$ cat src/rtl/bram_pkg.sv
// Shared geometry of the multi-stream BRAM buffer and the stream id type
// used by the read-port arbiter and its tag FIFO.
package bram_pkg;

    localparam int DATA_WIDTH    = 64;
    localparam int WAYS          = 8;
    localparam int RAM_DEPTH     = 512;
    localparam int ADDR_WIDTH    = $clog2(RAM_DEPTH);
    localparam int WAYS_WIDTH    = $clog2(WAYS);
    localparam int RD_ADDR_WIDTH = WAYS_WIDTH + ADDR_WIDTH - 1;
    localparam int RSP_WIDTH     = 2 * DATA_WIDTH;
    localparam int N_STREAMS     = 4;

    typedef logic [$clog2(N_STREAMS)-1:0] stream_id_t;

endpackage

$ cat src/rtl/bram_tag_fifo.sv
// In-order FIFO of stream ids, one entry per read issued to bram_top.
// Pushes while full and pops while empty are ignored.
module bram_tag_fifo
    import bram_pkg::*;
#(
    parameter int WIDTH = $bits(stream_id_t),
    parameter int DEPTH = 8
) (
    input  logic                     clk1x,
    input  logic                     reset,
    input  logic                     i_push,
    input  logic                     i_pop,
    input  logic [WIDTH-1:0]         i_din,
    output logic [WIDTH-1:0]         o_dout,
    output logic                     o_full,
    output logic                     o_empty,
    output logic [$clog2(DEPTH):0]   o_count
);

    localparam int PW = $clog2(DEPTH);

    logic [WIDTH-1:0] r_mem [DEPTH];
    logic [PW-1:0]    r_wptr;
    logic [PW-1:0]    r_rptr;
    logic [PW:0]      r_count;
    logic             w_push;
    logic             w_pop;

    assign o_full  = (r_count == (PW+1)'(DEPTH));
    assign o_empty = (r_count == '0);
    assign o_count = r_count;
    assign o_dout  = r_mem[r_rptr];
    assign w_push  = i_push & ~o_full;
    assign w_pop   = i_pop & ~o_empty;

    // Storage is not reset; only the pointers and count define validity.
    always_ff @(posedge clk1x) begin
        if (w_push) begin
            r_mem[r_wptr] <= i_din;
        end
    end

    always_ff @(posedge clk1x) begin
        if (reset) begin
            r_wptr  <= '0;
            r_rptr  <= '0;
            r_count <= '0;
        end else begin
            if (w_push) begin
                r_wptr <= r_wptr + PW'(1);
            end
            if (w_pop) begin
                r_rptr <= r_rptr + PW'(1);
            end
            case ({w_push, w_pop})
                2'b10:   r_count <= r_count + (PW+1)'(1);
                2'b01:   r_count <= r_count - (PW+1)'(1);
                default: r_count <= r_count;
            endcase
        end
    end

endmodule

$ cat src/rtl/bram_rd_arb.sv
// Round-robin arbiter sharing bram_top's read port among NUM_STREAMS readers;
// a tag FIFO remembers who issued each read so responses go back in order.
module bram_rd_arb
    import bram_pkg::*;
#(
    parameter int NUM_STREAMS   = bram_pkg::N_STREAMS,
    parameter int RD_ADDR_WIDTH = bram_pkg::RD_ADDR_WIDTH,
    parameter int RSP_WIDTH     = bram_pkg::RSP_WIDTH,
    parameter int TAG_DEPTH     = 8
) (
    input  logic                                 clk1x,
    input  logic                                 reset,
    input  logic [NUM_STREAMS-1:0]               s_v,
    output logic [NUM_STREAMS-1:0]               s_r,
    input  logic [NUM_STREAMS*RD_ADDR_WIDTH-1:0] s_d,
    output logic                                 m_v,
    input  logic                                 m_r,
    output logic [RD_ADDR_WIDTH-1:0]             m_d,
    input  logic                                 b_v,
    output logic                                 b_r,
    input  logic [RSP_WIDTH-1:0]                 b_d,
    output logic [NUM_STREAMS-1:0]               r_v,
    input  logic [NUM_STREAMS-1:0]               r_r,
    output logic [RSP_WIDTH-1:0]                 r_d,
    output logic [$clog2(TAG_DEPTH):0]           inflight,
    output logic                                 err
);

    localparam int IDW = $clog2(NUM_STREAMS);

    logic [IDW-1:0]             r_ptr;
    logic                       r_err;
    logic [IDW-1:0]             w_cand;
    logic                       w_any;
    logic                       w_issue;
    logic                       w_pop;
    logic                       w_full;
    logic                       w_empty;
    logic [IDW-1:0]             w_head;
    logic [$clog2(TAG_DEPTH):0] w_count;

    // Scan from the farthest offset down so the nearest requester from r_ptr wins.
    always_comb begin
        logic [IDW-1:0] v_idx;
        w_cand = '0;
        for (int i = NUM_STREAMS - 1; i >= 0; i--) begin
            v_idx = r_ptr + IDW'(i);
            if (s_v[v_idx]) begin
                w_cand = v_idx;
            end
        end
    end

    assign w_any   = |s_v;
    assign m_v     = w_any & ~w_full;
    assign m_d     = s_d[w_cand*RD_ADDR_WIDTH +: RD_ADDR_WIDTH];
    assign w_issue = m_v & m_r;

    always_comb begin
        s_r = '0;
        if (w_any & m_r & ~w_full) begin
            s_r[w_cand] = 1'b1;
        end
    end

    always_comb begin
        r_v = '0;
        if (b_v & ~w_empty) begin
            r_v[w_head] = 1'b1;
        end
    end

    assign b_r      = ~w_empty & r_r[w_head];
    assign r_d      = b_d;
    assign w_pop    = b_v & b_r;
    assign inflight = w_count;
    assign err      = r_err;

    always_ff @(posedge clk1x) begin
        if (reset) begin
            r_ptr <= '0;
            r_err <= 1'b0;
        end else begin
            if (w_issue) begin
                r_ptr <= w_cand + IDW'(1);
            end
            if (b_v & w_empty) begin
                r_err <= 1'b1;
            end
        end
    end

    bram_tag_fifo #(
        .WIDTH (IDW),
        .DEPTH (TAG_DEPTH)
    ) u_tag_fifo (
        .clk1x   (clk1x),
        .reset   (reset),
        .i_push  (w_issue),
        .i_pop   (w_pop),
        .i_din   (w_cand),
        .o_dout  (w_head),
        .o_full  (w_full),
        .o_empty (w_empty),
        .o_count (w_count)
    );

endmodule

$ cat config.mk
export PLATFORM = asap7
export DESIGN_NAME = bram_rd_arb
export DESIGN_NICKNAME = d
export VERILOG_FILES = /design/src/rtl/bram_pkg.sv /design/src/rtl/bram_tag_fifo.sv /design/src/rtl/bram_rd_arb.sv
export SDC_FILE = /design/constraint.sdc
export NUM_CORES = 1
export LEC_CHECK = 0
export BUFFER_PORTS_ARGS = -buffer_cell BUFx2_ASAP7_75t_R
export CAP_MARGIN = 20
export CORE_UTILIZATION = 35
export CORNER = TC
export CTS_BUF_LIST = BUFx8_ASAP7_75t_R
export DETAILED_ROUTE_END_ITERATION = 6
export GPL_TIMING_DRIVEN = 0
export PLACE_DENSITY = 0.8
export SLEW_MARGIN = 25
export SYNTH_ARGS = -nofsm -noshare
export SYNTH_HDL_FRONTEND = slang
export SYNTH_HIERARCHICAL = 1
export SYNTH_MINIMUM_KEEP_SIZE = 0
export SYNTH_SLANG_ARGS = --single-unit
$ cat constraint.sdc
# times in ps, capacitances in fF
create_clock -name clk1x -period 470 [get_ports clk1x]
set_clock_uncertainty 10 [all_clocks]
set_input_delay 0 -clock clk1x [delete_from_list [all_inputs] [get_ports clk1x]]
set_output_delay 0 -clock clk1x [all_outputs]
set_load 0.5 [all_outputs]
After elaboration in Yosys (flattened, before gate mapping)
Memories as Yosys holds them, arrays and structs flattened. A register that Yosys moved wholly into a read port is not among the register bits.
Index checks and enable logic that the tools add are counted.
{"block": "word_totals", "mem_count": 1, "reg_bits": 13, "output_inout_bits": 154, "elab_cells": 69, "inputBits": 184, "mem_bits_rw": 16}
{"block": "op_classes", "mux": 25, "n_shift": 1, "n_bitwise": 12, "magnitude_cmp": 8, "n_eq_ne": 3, "addsub": 8, "n_mul": 1, "n_reduce_logical": 5}
{"name": "u_tag_fifo.r_mem", "depth": 8, "width": 2, "rd": 1, "rd_ports_with_merged_regs": 1, "wr": 1, "line_no": "bram_tag_fifo.sv:22", "rtl": "logic [WIDTH-1:0] r_mem [DEPTH];"}
{"operator": "variable part select 44 x 7 -> 11 bit", "n": 1}
{"operator": "less-than comparator 2 x 3 -> 1 bit, second input constant", "n": 6}
{"operator": "AND 1 bit", "n": 10}
{"operator": "binary-select mux 1 bit (select 2 bit)", "n": 5}
{"operator": "two-way mux 1 bit", "n": 9}
{"operator": "two-way mux 2 bit", "n": 4}
{"operator": "two-way mux 4 bit", "n": 2}
{"operator": "case mux 4 bit (2 select lines)", "n": 1}
{"operator": "adder 3 x 1 -> 3 bit, second input constant", "n": 2}
{"operator": "multiplier 2 x 4 -> 6 bit, second input constant", "n": 1}
{"operator": "two-way mux 3 bit", "n": 2}
{"operator": "adder 2 x 1 -> 2 bit, second input constant", "n": 2}
{"operator": "adder 2 bit, second input constant", "n": 2}
{"operator": "adder 4 x 1 -> 4 bit, second input constant", "n": 1}
{"operator": "demux 1 bit (select 2 bit)", "n": 2}
{"operator": "equality test 4 bit, second input constant", "n": 1}
{"operator": "greater-or-equal comparator 2 x 1 -> 1 bit, second input constant", "n": 2}
{"operator": "logical NOT 4 bit", "n": 1}
{"operator": "OR reduction 4 bit", "n": 1}
{"operator": "subtractor 4 x 1 -> 4 bit, second input constant", "n": 1}
{"operator": "equality test 2 x 1 -> 1 bit, second input constant", "n": 1}
{"operator": "equality test 2 bit, second input constant", "n": 1}
{"operator": "logical AND 1 bit", "n": 2}
{"operator": "inverter 1 bit", "n": 2}
{"operator": "nonzero test 2 bit", "n": 1}

Longest topological paths before layout
Gate-level depths: netlist of the first run.
{"block": "depth", "depth_word": 12, "mapped_depth": 16, "ltp_nobuf": 14}

Hierarchy
The synthesis of the first run kept the hierarchy.
{"mod": "bram_tag_fifo", "area_per_inst_um2": 22.132, "n_inst": 1, "seq_area_each_um2": 8.456, "cells_per_inst": 178}
{"mod": "bram_rd_arb", "area_per_inst_um2": 20.397, "n_inst": 1, "seq_area_each_um2": 0.875, "cells_per_inst": 246}

Worst setup path after synthesis of the first run
Ideal clock, no wire load.
{"block": "synth_path", "kind": "register to register", "from": "register (tool-made name)", "to": "register u_tag_fifo.r_count[2], in the netlist u_tag_fifo/o_count[2]", "period_less_slack_ps": 464.3, "t_arrival_ps": 434.9, "t_required_ps": 440.6, "setup_ps": 19.4, "slack_ps": 5.7, "path_stages_with_launch": 17, "path_buffers": 2, "path_cell_list": "DFFHQNx1 BUFx2 NAND2x1 OA211x2 OR3x1 OA21x2 BUFx2 NAND2x1 OA211x2 OR4x1 INVx1 OA211x2 FAx1 INVx1 OA211x2 AOI221x1 AO21x1"}
{"element": "end signal, assigned", "line_no": "bram_tag_fifo.sv:56", "rtl": "2'b10: r_count <= r_count + (PW+1)'(1);"}
{"element": "end signal, assigned", "line_no": "bram_tag_fifo.sv:57", "rtl": "2'b01: r_count <= r_count - (PW+1)'(1);"}
{"element": "end signal, assigned", "line_no": "bram_tag_fifo.sv:58", "rtl": "default: r_count <= r_count;"}
{"element": "end, declared", "line_no": "bram_tag_fifo.sv:25", "rtl": "logic [PW:0] r_count;"}

==> parameters.txt, run 1 <==
Parameter                              Value

Outcome
  Status ... completed

Global route
  Pin count of the biggest net entering global routing ... 18
  Layer with the highest usage after global routing ... M3
  M2 Track Usage GR ... 0.127
  GRT M3 Usage ... 0.161
  M4 Usage GRT ... 0.0749
  Global Route Usage Sum ... 0.0831
  Wire length of the first global-routing pass ... 1850 µm
  Number of global-route vias before repair ... 4,576
  Total grt overflow ... 0

Clock network
  Maximum buffer depth of the clock tree ... 2
  Clock transition at the register clock pins on the worst setup and hold paths after CTS ... 14 ps
  Htree depth ... 2
  Clock Sinks ... 32
  Clock tree from TritonCTS ... done
  Number of buffers added by the clock tree synthesis step ... 5
  Root Buffer ... BUFx8_ASAP7_75t_R
  Clk Latency, worst-skew pair ... 47 ps

Timing
  Fin Hold WS ... 2.68 ps
  Minimum period implied by the final worst setup slack ... 458 ps
  Worst slew margin ... 0.781
  Setup violation total in the final timing report ... 0
  Share of the clock period used by the worst path after layout ... 0.975
  Total negative slack for setup checks ... 0 ps
  Max-slew violation count ... 0
  Slew at the pin closest to its max-slew limit ... 70.0 ps
  Final Hold Fails ... 0
  Fmax ... 2180 MHz
  Worst Slack Setup Final ... 11.6 ps

Critical path
  Data arrival, critical path ... 492 ps
  Cell type with the highest occurrence count on the critical path ... OA211x2_ASAP7_75t_R
  WP data required ... 504 ps
  Start-to-end type of the worst setup path ... flop to flop
  Top fanout value on the critical path ... 5
  CP endpoint kind ... flop
  Critical path's largest stage delay ... 61 ps
  Cell Chain, Critical Path ... BUFx6f, BUFx3, NAND2x1, OA211x2, OR3x1, OA21x2, OA211x2, OR4x1, INVx2, OA211x2, FAx1, OA211x2, AO22x1, AO21x1
  Type of element launching the critical path ... flop
  Sum of buffers and inverters on the critical path ... 3
  Crit-path slowest cell ... DFFHQNx1_ASAP7_75t_R
  Category of cells accounting for the largest share of critical-path delay ... compound AO/OA/AOI/OAI gates

Logic synthesis
  Count of synthesis-stage warnings from yosys ... 33
  Fraction of post-synthesis cell area in the top cell type by area ... 0.235
  Syn avg cell area ... 0.100 µm²
  Net count after synthesis ... 609
  Area contributors post-synth ... BUFx2_ASAP7_75t_R (23%), DFFHQNx1_ASAP7_75t_R (22%), AND3x1_ASAP7_75t_R (14%)
  Most frequent cells after synthesis ... BUFx2_ASAP7_75t_R (137), AND3x1_ASAP7_75t_R (70), INVx1_ASAP7_75t_R (42), DFFHQNx1_ASAP7_75t_R (32), NAND2x1_ASAP7_75t_R (19)
  Fraction of the mapped netlist area in simple logic gates ... 0.291
  Most area-hungry cell type in the Yosys netlist ... BUFx2_ASAP7_75t_R
  Most frequent cell after synthesis ... BUFx2_ASAP7_75t_R
  Adder-cell share of the synthesized area ... 0.00480
  Post-Syn Instances ... 424
  Mapped cell area ... 42.5 µm²
  Compound-gate portion of the synthesized area ... 0.158
  Post-synthesis share of cell area spent on xor and xnor gates ... 0.0158
  Primary flip-flop cell chosen by synthesis mapping ... DFFHQNx1_ASAP7_75t_R
  Yosys reg bits ... 32
  Main combinational cell family by area after synthesis ... buffers and inverters
  Fraction of the yosys area taken by sequential cells ... 0.219
  Number of library cell types mapped by synthesis ... 35
  Ys async rst share ... 0

Cells and area
  Net count, final ... 837
  Growth of design area from synthesis to finish ... 46.9%
  Antenna diode count ... 0
  Area of the multi-input gates ... 20.0 µm²
  Fill cell instance count of the final layout ... 590
  Fraction of final layout cells with drive strength greater than 1 ... 0.668
  Area taken by flip-flops and latches ... 9.37 µm²

Drt
  Initial DRC count ... 50
  Wire length on M4 ... 256 µm
  Total length of routed wires ... 1260 µm
  Residual DRC ... 0
  WL/cell ... 1.72 µm
  WL M3 ... 539 µm
  Average vias per placed instance ... 5.97
  Total number of vias ... 4,379
  Detailed-routing wirelength on M2 ... 326 µm
  Detailed-router iteration count before antenna repair ... 3
  Count of antenna-violating nets left after detailed routing ... 0

Floorplan
  Initial Utilization ... 0.359
  Horizontal extent of the die ... 13.0 µm
  I/O pins ... 338
  Number of rows created at floorplan ... 40
  Vert. Die Dim ... 13.0 µm
  Area of the placeable core ... 118 µm²
  DIE AREA ... 170 µm²

Placed design
  Hpwl dp ... 1120 µm
  Final GP Congestion ... 0.565
  Port-buffer cells ... 209
  Worst slack at placement ... -19.8 ps

Power
  VDD IR max ... 2.35 mV
  Power per cell area ... 5880 mW/mm²
  Static Leak ... 58.4 nW

Worst hold path
  Hold/Removal Path Class ... input pin to flop

Flow run
  MaxCap Viol Count ... 0
==> cell families after synthesis <==
logic type,count (synthesis)
xor+xnor,4
fa+ha+maj,1
compound gates,61
flops,32
buf+inv,191
simple gates,135
==> final cells by class <==
type                       count  area share
multi-input combinational    201       0.320
buffer                       144       0.179
timing repair buffer         222       0.261
sequential                    32       0.150
clock buffer                   6      0.0168
inverter                      46      0.0341
clock inverter                 2     0.00187
tap                           80      0.0373
==> routing by layer <==
layer / vias to the layer above / part of all wire
M7: - / 0
M6: 0 / 0
M5: 0 / 0.11
M4: 176 / 0.20
M3: 462 / 0.43
M2: 2015 / 0.26
M1: 1726 / -
==> tightest hold or removal path, stage by stage <==
cell,delay [ps]
BUFx2_ASAP7_75t_R,16
INVx1_ASAP7_75t_R,10
OA21x2_ASAP7_75t_R,22
NOR2x1_ASAP7_75t_R,8
BUFx2_ASAP7_75t_R,17
==> through the flow <==
step	utilization	std cells	power (W)	cell area, µm²
4_1_cts	0.521	725	0.000361	61.7
5_1_grt	0.528	733	0.000380	62.5
3_3_place_gp	0.508	713	0.000285	60.1
3_5_place_dp	0.508	713	0.000287	60.1
6_report	0.528	733	0.000367	62.5
2_1_floorplan	-	424	0.000233	42.5
==> layout by cell type, fill, tap and decap left out, types with 4 or more instances in the layout <==
| cell | instances |
|---|---|
| INVx1_ASAP7_75t_R | 41 |
| AOI21x1_ASAP7_75t_R | 4 |
| BUFx2_ASAP7_75t_R | 348 |
| AND2x2_ASAP7_75t_R | 12 |
| DFFHQNx1_ASAP7_75t_R | 29 |
| OAI21x1_ASAP7_75t_R | 4 |
| OR2x2_ASAP7_75t_R | 4 |
| NAND2x1_ASAP7_75t_R | 19 |
| BUFx8_ASAP7_75t_R | 6 |
| OA211x2_ASAP7_75t_R | 16 |
| AND3x1_ASAP7_75t_R | 70 |
| BUFx3_ASAP7_75t_R | 8 |
| OR3x1_ASAP7_75t_R | 5 |
| OA21x2_ASAP7_75t_R | 4 |
| AO21x2_ASAP7_75t_R | 10 |
| INVx2_ASAP7_75t_R | 5 |
| BUFx6f_ASAP7_75t_R | 8 |
| NOR2x1_ASAP7_75t_R | 6 |
| OR4x1_ASAP7_75t_R | 14 |
| AO21x1_ASAP7_75t_R | 17 |
==> registers in the layout (all words and copies together) (netlist names), named ones only <==
register,count
u_tag_fifo/o_count,4
u_tag_fifo/r_wptr,3
u_tag_fifo/r_mem,16
u_tag_fifo/r_rptr,3
r_ptr,2
err,1
==> report_power, final <==
group	switching [W]	internal [W]	total, W
Clock	0.0000289	0.0000442	0.0000731
Sequential	0.0000100	0.000101	0.000111
Combinational	0.0000763	0.000107	0.000183
==> final timing paths <==
check,slack [ps],startpoint,cells after the start,to
setup reg to reg,12,flop,14,u_tag_fifo/o_count[2]$_SDFFE_PP0P_
setup / recovery,12,flop,14,u_tag_fifo/o_count[2]$_SDFFE_PP0P_
hold reg to reg,57,u_tag_fifo/r_mem[4][0]$_DFFE_PP_,2,u_tag_fifo/r_mem[4][0]$_DFFE_PP_
hold / removal,3,b_v,5,err$_SDFFE_PP0P_
==> repair_timing <==
action / 4_1_cts / 5_1_grt
cloned: 0 / 1
endpoints found under the setup margin: 2 / 1
hold endpoints to repair: 4 / 0
gates resized for setup: 5 / 3
setup buffers: 0 / 8
hold buffers: 4 / 0
pin swaps: 0 / 2
Note: power is estimated with default switching activity, not from simulation.
==> run 2: changes to the inputs <==
BUFFER_PORTS_ARGS = unset   (was -buffer_cell BUFx2_ASAP7_75t_R)
CORE_AREA = 1 1 10.7 10.9   (was unset)
CORE_UTILIZATION = unset   (was 35)
DIE_AREA = 0 0 11.7 11.9   (was unset)
DONT_BUFFER_PORTS = 1   (was unset)
PLACE_DENSITY = 0.65   (was 0.8)
==> run 2 against run 1 <==
  * Worst hold slack better by 0.12 ps
  * Die area is 18% lower
  * Sequential cell count stayed put
  * Worst setup slack worse by 0.21 ps
  * Routed wire length is 10% lower
  * Sequential power hardly changed
  * Global-route usage rose by 0.74 points
  * Final area down 24%
  * Via count fell by 20%
  * Fmax about the same
  * Final cell count fell by 29%
  * Critical path type unchanged
  * Largest cell class is now multi-input combinational cells
==> parameters.txt, run 2 (same netlist as run 1, synthesis figures left out) <==
Parameter                              Value

Floorplan
  Initial Utilization ... 0.453 (+0.0934)
  I/O pins ... 338 (unchanged)
  Area of the placeable core ... 94.0 µm² (-21%)
  Vert. Die Dim ... 11.9 µm (-8.6%)
  Number of rows created at floorplan ... 36 (-10%)
  Horizontal extent of the die ... 11.7 µm (-10%)
  DIE AREA ... 139 µm² (-18%)

Worst hold path
  Hold/Removal Path Class ... input pin to flop
  Worst Min Path Start ... b_v
  Worst hold path stage count ... 5 (unchanged)
  Hold endpoint ... err$_SDFFE_PP0P_

Cells and area
  Fill cell instance count of the final layout ... 547 (-7.3%)
  Largest register FFs ... 16 (unchanged)
  Most common cell after layout, fill and taps aside ... BUFx2_ASAP7_75t_R
  Fraction of final layout cells with drive strength greater than 1 ... 0.514 (-0.153)
  Net count, final ... 634 (-24%)
  Growth of design area from synthesis to finish ... 11.6%
  Register with the highest flop count ... u_tag_fifo/r_mem
  Most used cells in the layout excluding fill and tap cells ... BUFx2_ASAP7_75t_R (145), AND3x1_ASAP7_75t_R (70), INVx1_ASAP7_75t_R (41), DFFHQNx1_ASAP7_75t_R (30), NAND2x1_ASAP7_75t_R (19)
  Antenna diode count ... 0 (unchanged)
  Final instance count without filler cells ... 521 (-29%)

Placed design
  Post-Place Cells ... 496 (-30%)
  Port-buffer cells ... 0 (-100%)
  Final GP Congestion ... 0.601 (+6.5%)
  Worst slack at placement ... -23.7 ps (-3.89 ps)
  Hpwl dp ... 982 µm (-12%)

Timing
  Share of the clock period used by the worst path after layout ... 0.976 (about the same)
  Worst Slack Setup Final ... 11.4 ps (-0.209 ps)
  Slew at the pin closest to its max-slew limit ... 74.5 ps (+4.55 ps)
  Max-slew violation count ... 0 (unchanged)
  Setup violation total in the final timing report ... 0 (unchanged)
  Minimum period implied by the final worst setup slack ... 459 ps (+0.209 ps)
  Unrepaired setup endpoints after global routing ... no
  Fmax ... 2180 MHz (about the same)
  Final Hold Fails ... 0 (unchanged)
  Worst slew margin ... 0.767 (-0.0142)

Global route
  M2 Track Usage GR ... 0.155 (+0.0284)
  Number of global-route vias before repair ... 3,808 (-17%)
  Total grt overflow ... 0 (unchanged)
  M4 Usage GRT ... 0.0896 (+0.0147)
  Pin count of the biggest net entering global routing ... 18 (unchanged)
  GRT M3 Usage ... 0.146 (-0.0147)
  Wire length of the first global-routing pass ... 1650 µm (-11%)
  Global Route Usage Sum ... 0.0905 (+0.00739)
  Layer with the highest usage after global routing ... M2

Drt
  Residual DRC ... 0 (unchanged)
  Count of antenna-violating nets left after detailed routing ... 0 (unchanged)
  Detailed-router iteration count before antenna repair ... 4 (+1)
  WL/cell ... 2.18 µm (+27%)
  Initial DRC count ... 79 (+58%)
  Average vias per placed instance ... 6.76 (+13%)
  Total length of routed wires ... 1130 µm (-10%)
  Total number of vias ... 3,524 (-20%)

Critical path
  Length in cells of the worst reg-to-reg path ... 14 (unchanged)
  Crit-path slowest cell ... DFFHQNx1_ASAP7_75t_R
  CP endpoint kind ... flop
  Slack of the worst reg-to-reg path ... 11 ps (about the same)
  Sum of buffers and inverters on the critical path ... 3 (unchanged)
  Cell type with the highest occurrence count on the critical path ... OA211x2_ASAP7_75t_R
  Worst path depth ... 14 (unchanged)
  Crit Reg-Reg Endpoint ... u_tag_fifo/o_count[2]$_SDFFE_PP0P_
  WP data required ... 504 ps (about the same)
  Type of element launching the critical path ... flop
  Category of cells accounting for the largest share of critical-path delay ... compound AO/OA/AOI/OAI gates
  Data arrival, critical path ... 492 ps (about the same)
  Cell Chain, Critical Path ... BUFx6f, BUFx3, NAND2x1, OA211x2, OR3x1, OA21x2, OA211x2, OR4x1, INVx2, OA211x2, FAx1, OA211x2, AO22x1, AO21x1
  Critical path's largest stage delay ... 62 ps (about the same)
  Start-to-end type of the worst setup path ... flop to flop
  Top fanout value on the critical path ... 5 (unchanged)

Power
  Power per cell area ... 7030 mW/mm² (+20%)
  PnR Total Power ... 0.000334 W (-9.1%)
  VDD IR max ... 1.75 mV (-26%)
  Static Leak ... 44.1 nW (-25%)

Clock network
  Root Buffer ... BUFx8_ASAP7_75t_R
  Number of buffers added by the clock tree synthesis step ... 5 (unchanged)
  Clock tree from TritonCTS ... done
  Clock Sinks ... 32 (unchanged)
  Clk Latency, worst-skew pair ... 47 ps (about the same)
  Clock transition at the register clock pins on the worst setup and hold paths after CTS ... 14 ps (about the same)
  Htree depth ... 2 (unchanged)
  Maximum buffer depth of the clock tree ... 2 (unchanged)

Outcome
  Status ... completed

Flow run
  MaxCap Viol Count ... 0 (unchanged)
run 2: cell count changes in the layout (fill, tap and decap cells not counted):
cell | before | now
DFFHQNx2_ASAP7_75t_R | 3 | 2
DFFHQNx1_ASAP7_75t_R | 29 | 30
INVx2_ASAP7_75t_R | 5 | 3
BUFx2_ASAP7_75t_R | 348 | 145
BUFx8_ASAP7_75t_R | 6 | 7
run 2: cell type report:
cell class / instances / area (µm²) / area share
Buffer: 144 / 11.2 / 0.235
Clock buffer: 7 / 1.22 / 0.0258
Sequential cell: 32 / 9.36 / 0.197
Tap cell: 72 / 2.10 / 0.0442
Multi-Input combinational cell: 201 / 20.0 / 0.421
Timing Repair Buffer: 19 / 1.50 / 0.0316
Inverter: 46 / 2.13 / 0.0448
run 2: power by group:
| group | internal [W] | total [W] | switching, W | leakage [nW] |
|---|---|---|---|---|
| clock | 0.0000503 | 0.0000777 | 0.0000274 | 1.67 |
| combinational | 0.0000793 | 0.000146 | 0.0000663 | 35.2 |
| sequential | 0.000101 | 0.000110 | 0.00000971 | 7.22 |
run 2: what timing repair did:
| item | 4_1_cts | 5_1_grt |
|---|---|---|
| hold buffers | 10 | 0 |
| gates cloned | 0 | 1 |
| pin swaps | 0 | 3 |
| hold endpoints to repair | 15 | 0 |
| setup buffers | 2 | 6 |
| gates resized for setup | 5 | 2 |
| endpoints found under the setup margin | 2 | 2 |
run 2: tightest hold or removal path, cell delays in order:
cell	delay, ps
BUFx2_ASAP7_75t_R	15
INVx1_ASAP7_75t_R	10
OA21x2_ASAP7_75t_R	22
NOR2x1_ASAP7_75t_R	8
BUFx2_ASAP7_75t_R	17
run 2: stage by stage:
stage / hold slack [ps] / TNS (ps) / util / instance area [µm²]
after floorplan: -12.8 / 0 / - / 42.5
after global placement: -12.1 / -30.6 / 0.475 / 44.6
after detailed placement: -11.9 / -36.1 / 0.475 / 44.6
after CTS: 2.62 / 0 / 0.499 / 46.9
after global routing: 3.73 / 0 / 0.505 / 47.5
final: 2.80 / 0 / 0.505 / 47.5
run 2: how the worst max path moves through the flow:
stage	from	end	slack, ps
final	flop	u_tag_fifo/o_count[2]$_SDFFE_PP0P_	11
after global routing	u_tag_fifo/o_count[0]$_SDFFE_PP0P_	u_tag_fifo/o_count[2]$_SDFFE_PP0P_	0.5
after CTS	flop	u_tag_fifo/o_count[2]$_SDFFE_PP0P_	0.6
after detailed placement	flop	u_tag_fifo/o_count[2]$_SDFFE_PP0P_	-24
after global placement	flop	u_tag_fifo/o_count[2]$_SDFFE_PP0P_	-21
after floorplan	flop	u_tag_fifo/o_count[2]$_SDFFE_PP0P_	6
run 2: layer usage:
metal	vias to the layer above	routed length [µm]
M1	1318	-
M2	1584	322
M3	428	406
M4	194	234
M5	0	171
M6	0	0
M7	-	0
==> run 3: changes to the inputs <==
RECOVER_POWER = 100   (was unset)
==> run 3 against run 2 <==
  * Sequential power hardly changed
  * Fmax is 0.33% higher
  * Final cell count stayed put
  * Final area is 1.0% lower
  * Register-to-register slack better by 2 ps
  * Worst setup slack better by 1.5 ps
  * Highest routed layer unchanged
  * Clock power hardly changed
  * Routed wire length is 0.18% higher
  * Count of clock-buffer cells in the layout stayed put
==> parameters.txt, run 3 (same netlist as run 1, synthesis figures left out) <==
Parameter                              Value

Drt
  Residual DRC ... 0 (unchanged)
  Count of antenna-violating nets left after detailed routing ... 0 (unchanged)
  Detailed-router iteration count before antenna repair ... 4 (unchanged)
  Average vias per placed instance ... 6.86 (+1.4%)
  Total length of routed wires ... 1140 µm (+0.18%)
  Total number of vias ... 3,573 (+1.4%)
  Initial DRC count ... 83 (+5.1%)
  WL/cell ... 2.18 µm (+0.18%)

Timing
  Worst Slack Setup Final ... 12.9 ps (+1.51 ps)
  Worst slew margin ... 0.782 (+0.0148)
  Max-slew violation count ... 0 (unchanged)
  Total negative slack for setup checks ... 0 ps (unchanged)
  Minimum period implied by the final worst setup slack ... 457 ps (-1.51 ps)
  Slew at the pin closest to its max-slew limit ... 69.8 ps (-4.73 ps)
  Share of the clock period used by the worst path after layout ... 0.973 (-0.00320)
  Setup violation total in the final timing report ... 0 (unchanged)
  Unrepaired setup endpoints after global routing ... no
  Fmax ... 2190 MHz (+0.33%)
  Final Hold Fails ... 0 (unchanged)

Clock network
  Htree depth ... 2 (unchanged)
  Clk Latency, worst-skew pair ... 47 ps (about the same)
  Clock tree from TritonCTS ... done
  Root Buffer ... BUFx8_ASAP7_75t_R
  Number of buffers added by the clock tree synthesis step ... 5 (unchanged)
  Maximum buffer depth of the clock tree ... 2 (unchanged)
  Clock Sinks ... 32 (unchanged)
  Clock transition at the register clock pins on the worst setup and hold paths after CTS ... 14 ps (about the same)

Placed design
  Hpwl dp ... 982 µm (unchanged)
  Port-buffer cells ... 0 (unchanged)
  Total cell area at the placement stage ... 44.6 µm² (unchanged)
  Worst slack at placement ... -23.7 ps (unchanged)
  Post-Place Cells ... 496 (unchanged)
  Final GP Congestion ... 0.601 (unchanged)

Cells and area
  Fraction of final layout cells with drive strength greater than 1 ... 0.508 (-0.00668)
  Most used cells in the layout excluding fill and tap cells ... BUFx2_ASAP7_75t_R (153), AND3x1_ASAP7_75t_R (70), INVx1_ASAP7_75t_R (42), DFFHQNx1_ASAP7_75t_R (31), NAND2x1_ASAP7_75t_R (20)
  Largest register FFs ... 16 (unchanged)
  Net count, final ... 634 (unchanged)
  Register with the highest flop count ... u_tag_fifo/r_mem
  Growth of design area from synthesis to finish ... 10.5%
  Final instance count without filler cells ... 521 (unchanged)
  Most common cell after layout, fill and taps aside ... BUFx2_ASAP7_75t_R
  Finished Cell Area ... 47.0 µm² (-1.0%)
  Antenna diode count ... 0 (unchanged)

Floorplan
  Number of rows created at floorplan ... 36 (unchanged)
  DIE AREA ... 139 µm² (unchanged)
  Initial Utilization ... 0.453 (unchanged)
  Horizontal extent of the die ... 11.7 µm (unchanged)
  I/O pins ... 338 (unchanged)
  Area of the placeable core ... 94.0 µm² (unchanged)
  Vert. Die Dim ... 11.9 µm (unchanged)

Critical path
  Data arrival, critical path ... 491 ps (about the same)
  Top fanout value on the critical path ... 5 (unchanged)
  Start-to-end type of the worst setup path ... flop to flop
  Slack of the worst reg-to-reg path ... 13 ps (+2 ps)
  Cell type with the highest occurrence count on the critical path ... OA211x2_ASAP7_75t_R
  Crit-path slowest cell ... DFFHQNx1_ASAP7_75t_R
  Critical path's largest stage delay ... 62 ps (about the same)
  WP data required ... 504 ps (about the same)
  Cell Chain, Critical Path ... BUFx6f, BUFx3, NAND2x1, OA211x2, OR3x1, OA21x2, OA211x2, OR4x1, INVx2, OA211x2, FAx1, OA211x2, AO22x1, AO21x1
  Type of element launching the critical path ... flop
  CP endpoint kind ... flop

Power
  Power per cell area ... 7000 mW/mm² (-0.47%)
  VDD IR max ... 1.73 mV (-1.1%)
  PnR Total Power ... 0.000329 W (-1.5%)
  Static Leak ... 43.0 nW (-2.4%)

Global route
  Pin count of the biggest net entering global routing ... 18 (unchanged)
  Wire length of the first global-routing pass ... 1650 µm (unchanged)
  Global Route Usage Sum ... 0.0905 (unchanged)
  Number of global-route vias before repair ... 3,808 (unchanged)
  Total grt overflow ... 0 (unchanged)

Worst hold path
  Worst Min Path Start ... b_v
  Hold/Removal Path Class ... input pin to flop

Outcome
  Status ... completed

Flow run
  MaxCap Viol Count ... 0 (unchanged)
==> run 3: area by class of cell <==
cell class,count,area (µm²)
plain buffers,144,10.8
clock buffers,7,1.22
fillers,556,47.0
inverters,46,2.08
multi-input cells,201,19.9
flip-flops and latches,32,9.35
well taps,72,2.10
repair buffers,19,1.46
==> run 3: what timing repair did <==
action / CTS / global route
setup endpoints to repair: 2 / 2
gates resized for setup: 5 / 2
gates cloned: 0 / 1
setup buffers: 2 / 6
hold endpoints to repair: 15 / 0
pin swaps: 0 / 3
hold buffers: 10 / 0
==> run 3: per-layer routing <==
layer,global-route usage,wire length (µm),vias to the layer above
M1,-,-,1318
M2,0.155,317,1621
M3,0.146,411,438
M4,0.0896,238,196
M5,0.0667,169,0
M6,0,0,0
M7,0,0,-
==> run 3: final timing paths <==
check | end | cells past startpoint
worst min register to register | u_tag_fifo/r_mem[4][0]$_DFFE_PP_ | 2
worst max-delay path | u_tag_fifo/o_count[2]$_SDFFE_PP0P_ | 14
worst min-delay path | err$_SDFFE_PP0P_ | 5
worst max register to register | u_tag_fifo/o_count[2]$_SDFFE_PP0P_ | 14
==> run 3: stage by stage <==
stage               hold WS, ps  utilization
CTS                        2.62        0.499
finish                     2.79        0.500
global route               3.73        0.500
floorplan                 -12.8            -
detailed placement        -11.9        0.475
global placement          -12.1        0.475
==> run 3: power by group <==
group / internal (W) / switching, W / total (W)
Clock: 0.0000503 / 0.0000275 / 0.0000777
Sequential: 0.000101 / 0.00000973 / 0.000110
Combinational: 0.0000755 / 0.0000652 / 0.000141
Total: 0.000226 / 0.000102 / 0.000329
==> run 3: worst max-delay path, delay by kind of cell (launching register included) <==
kind,cells,cell delay [ps]
AO/OA/AOI/OAI,7,224
adder cells (fa/ha/maj),1,21
AND/OR/NAND/NOR,3,79
flip-flops,1,62
buffers and inverters,3,57
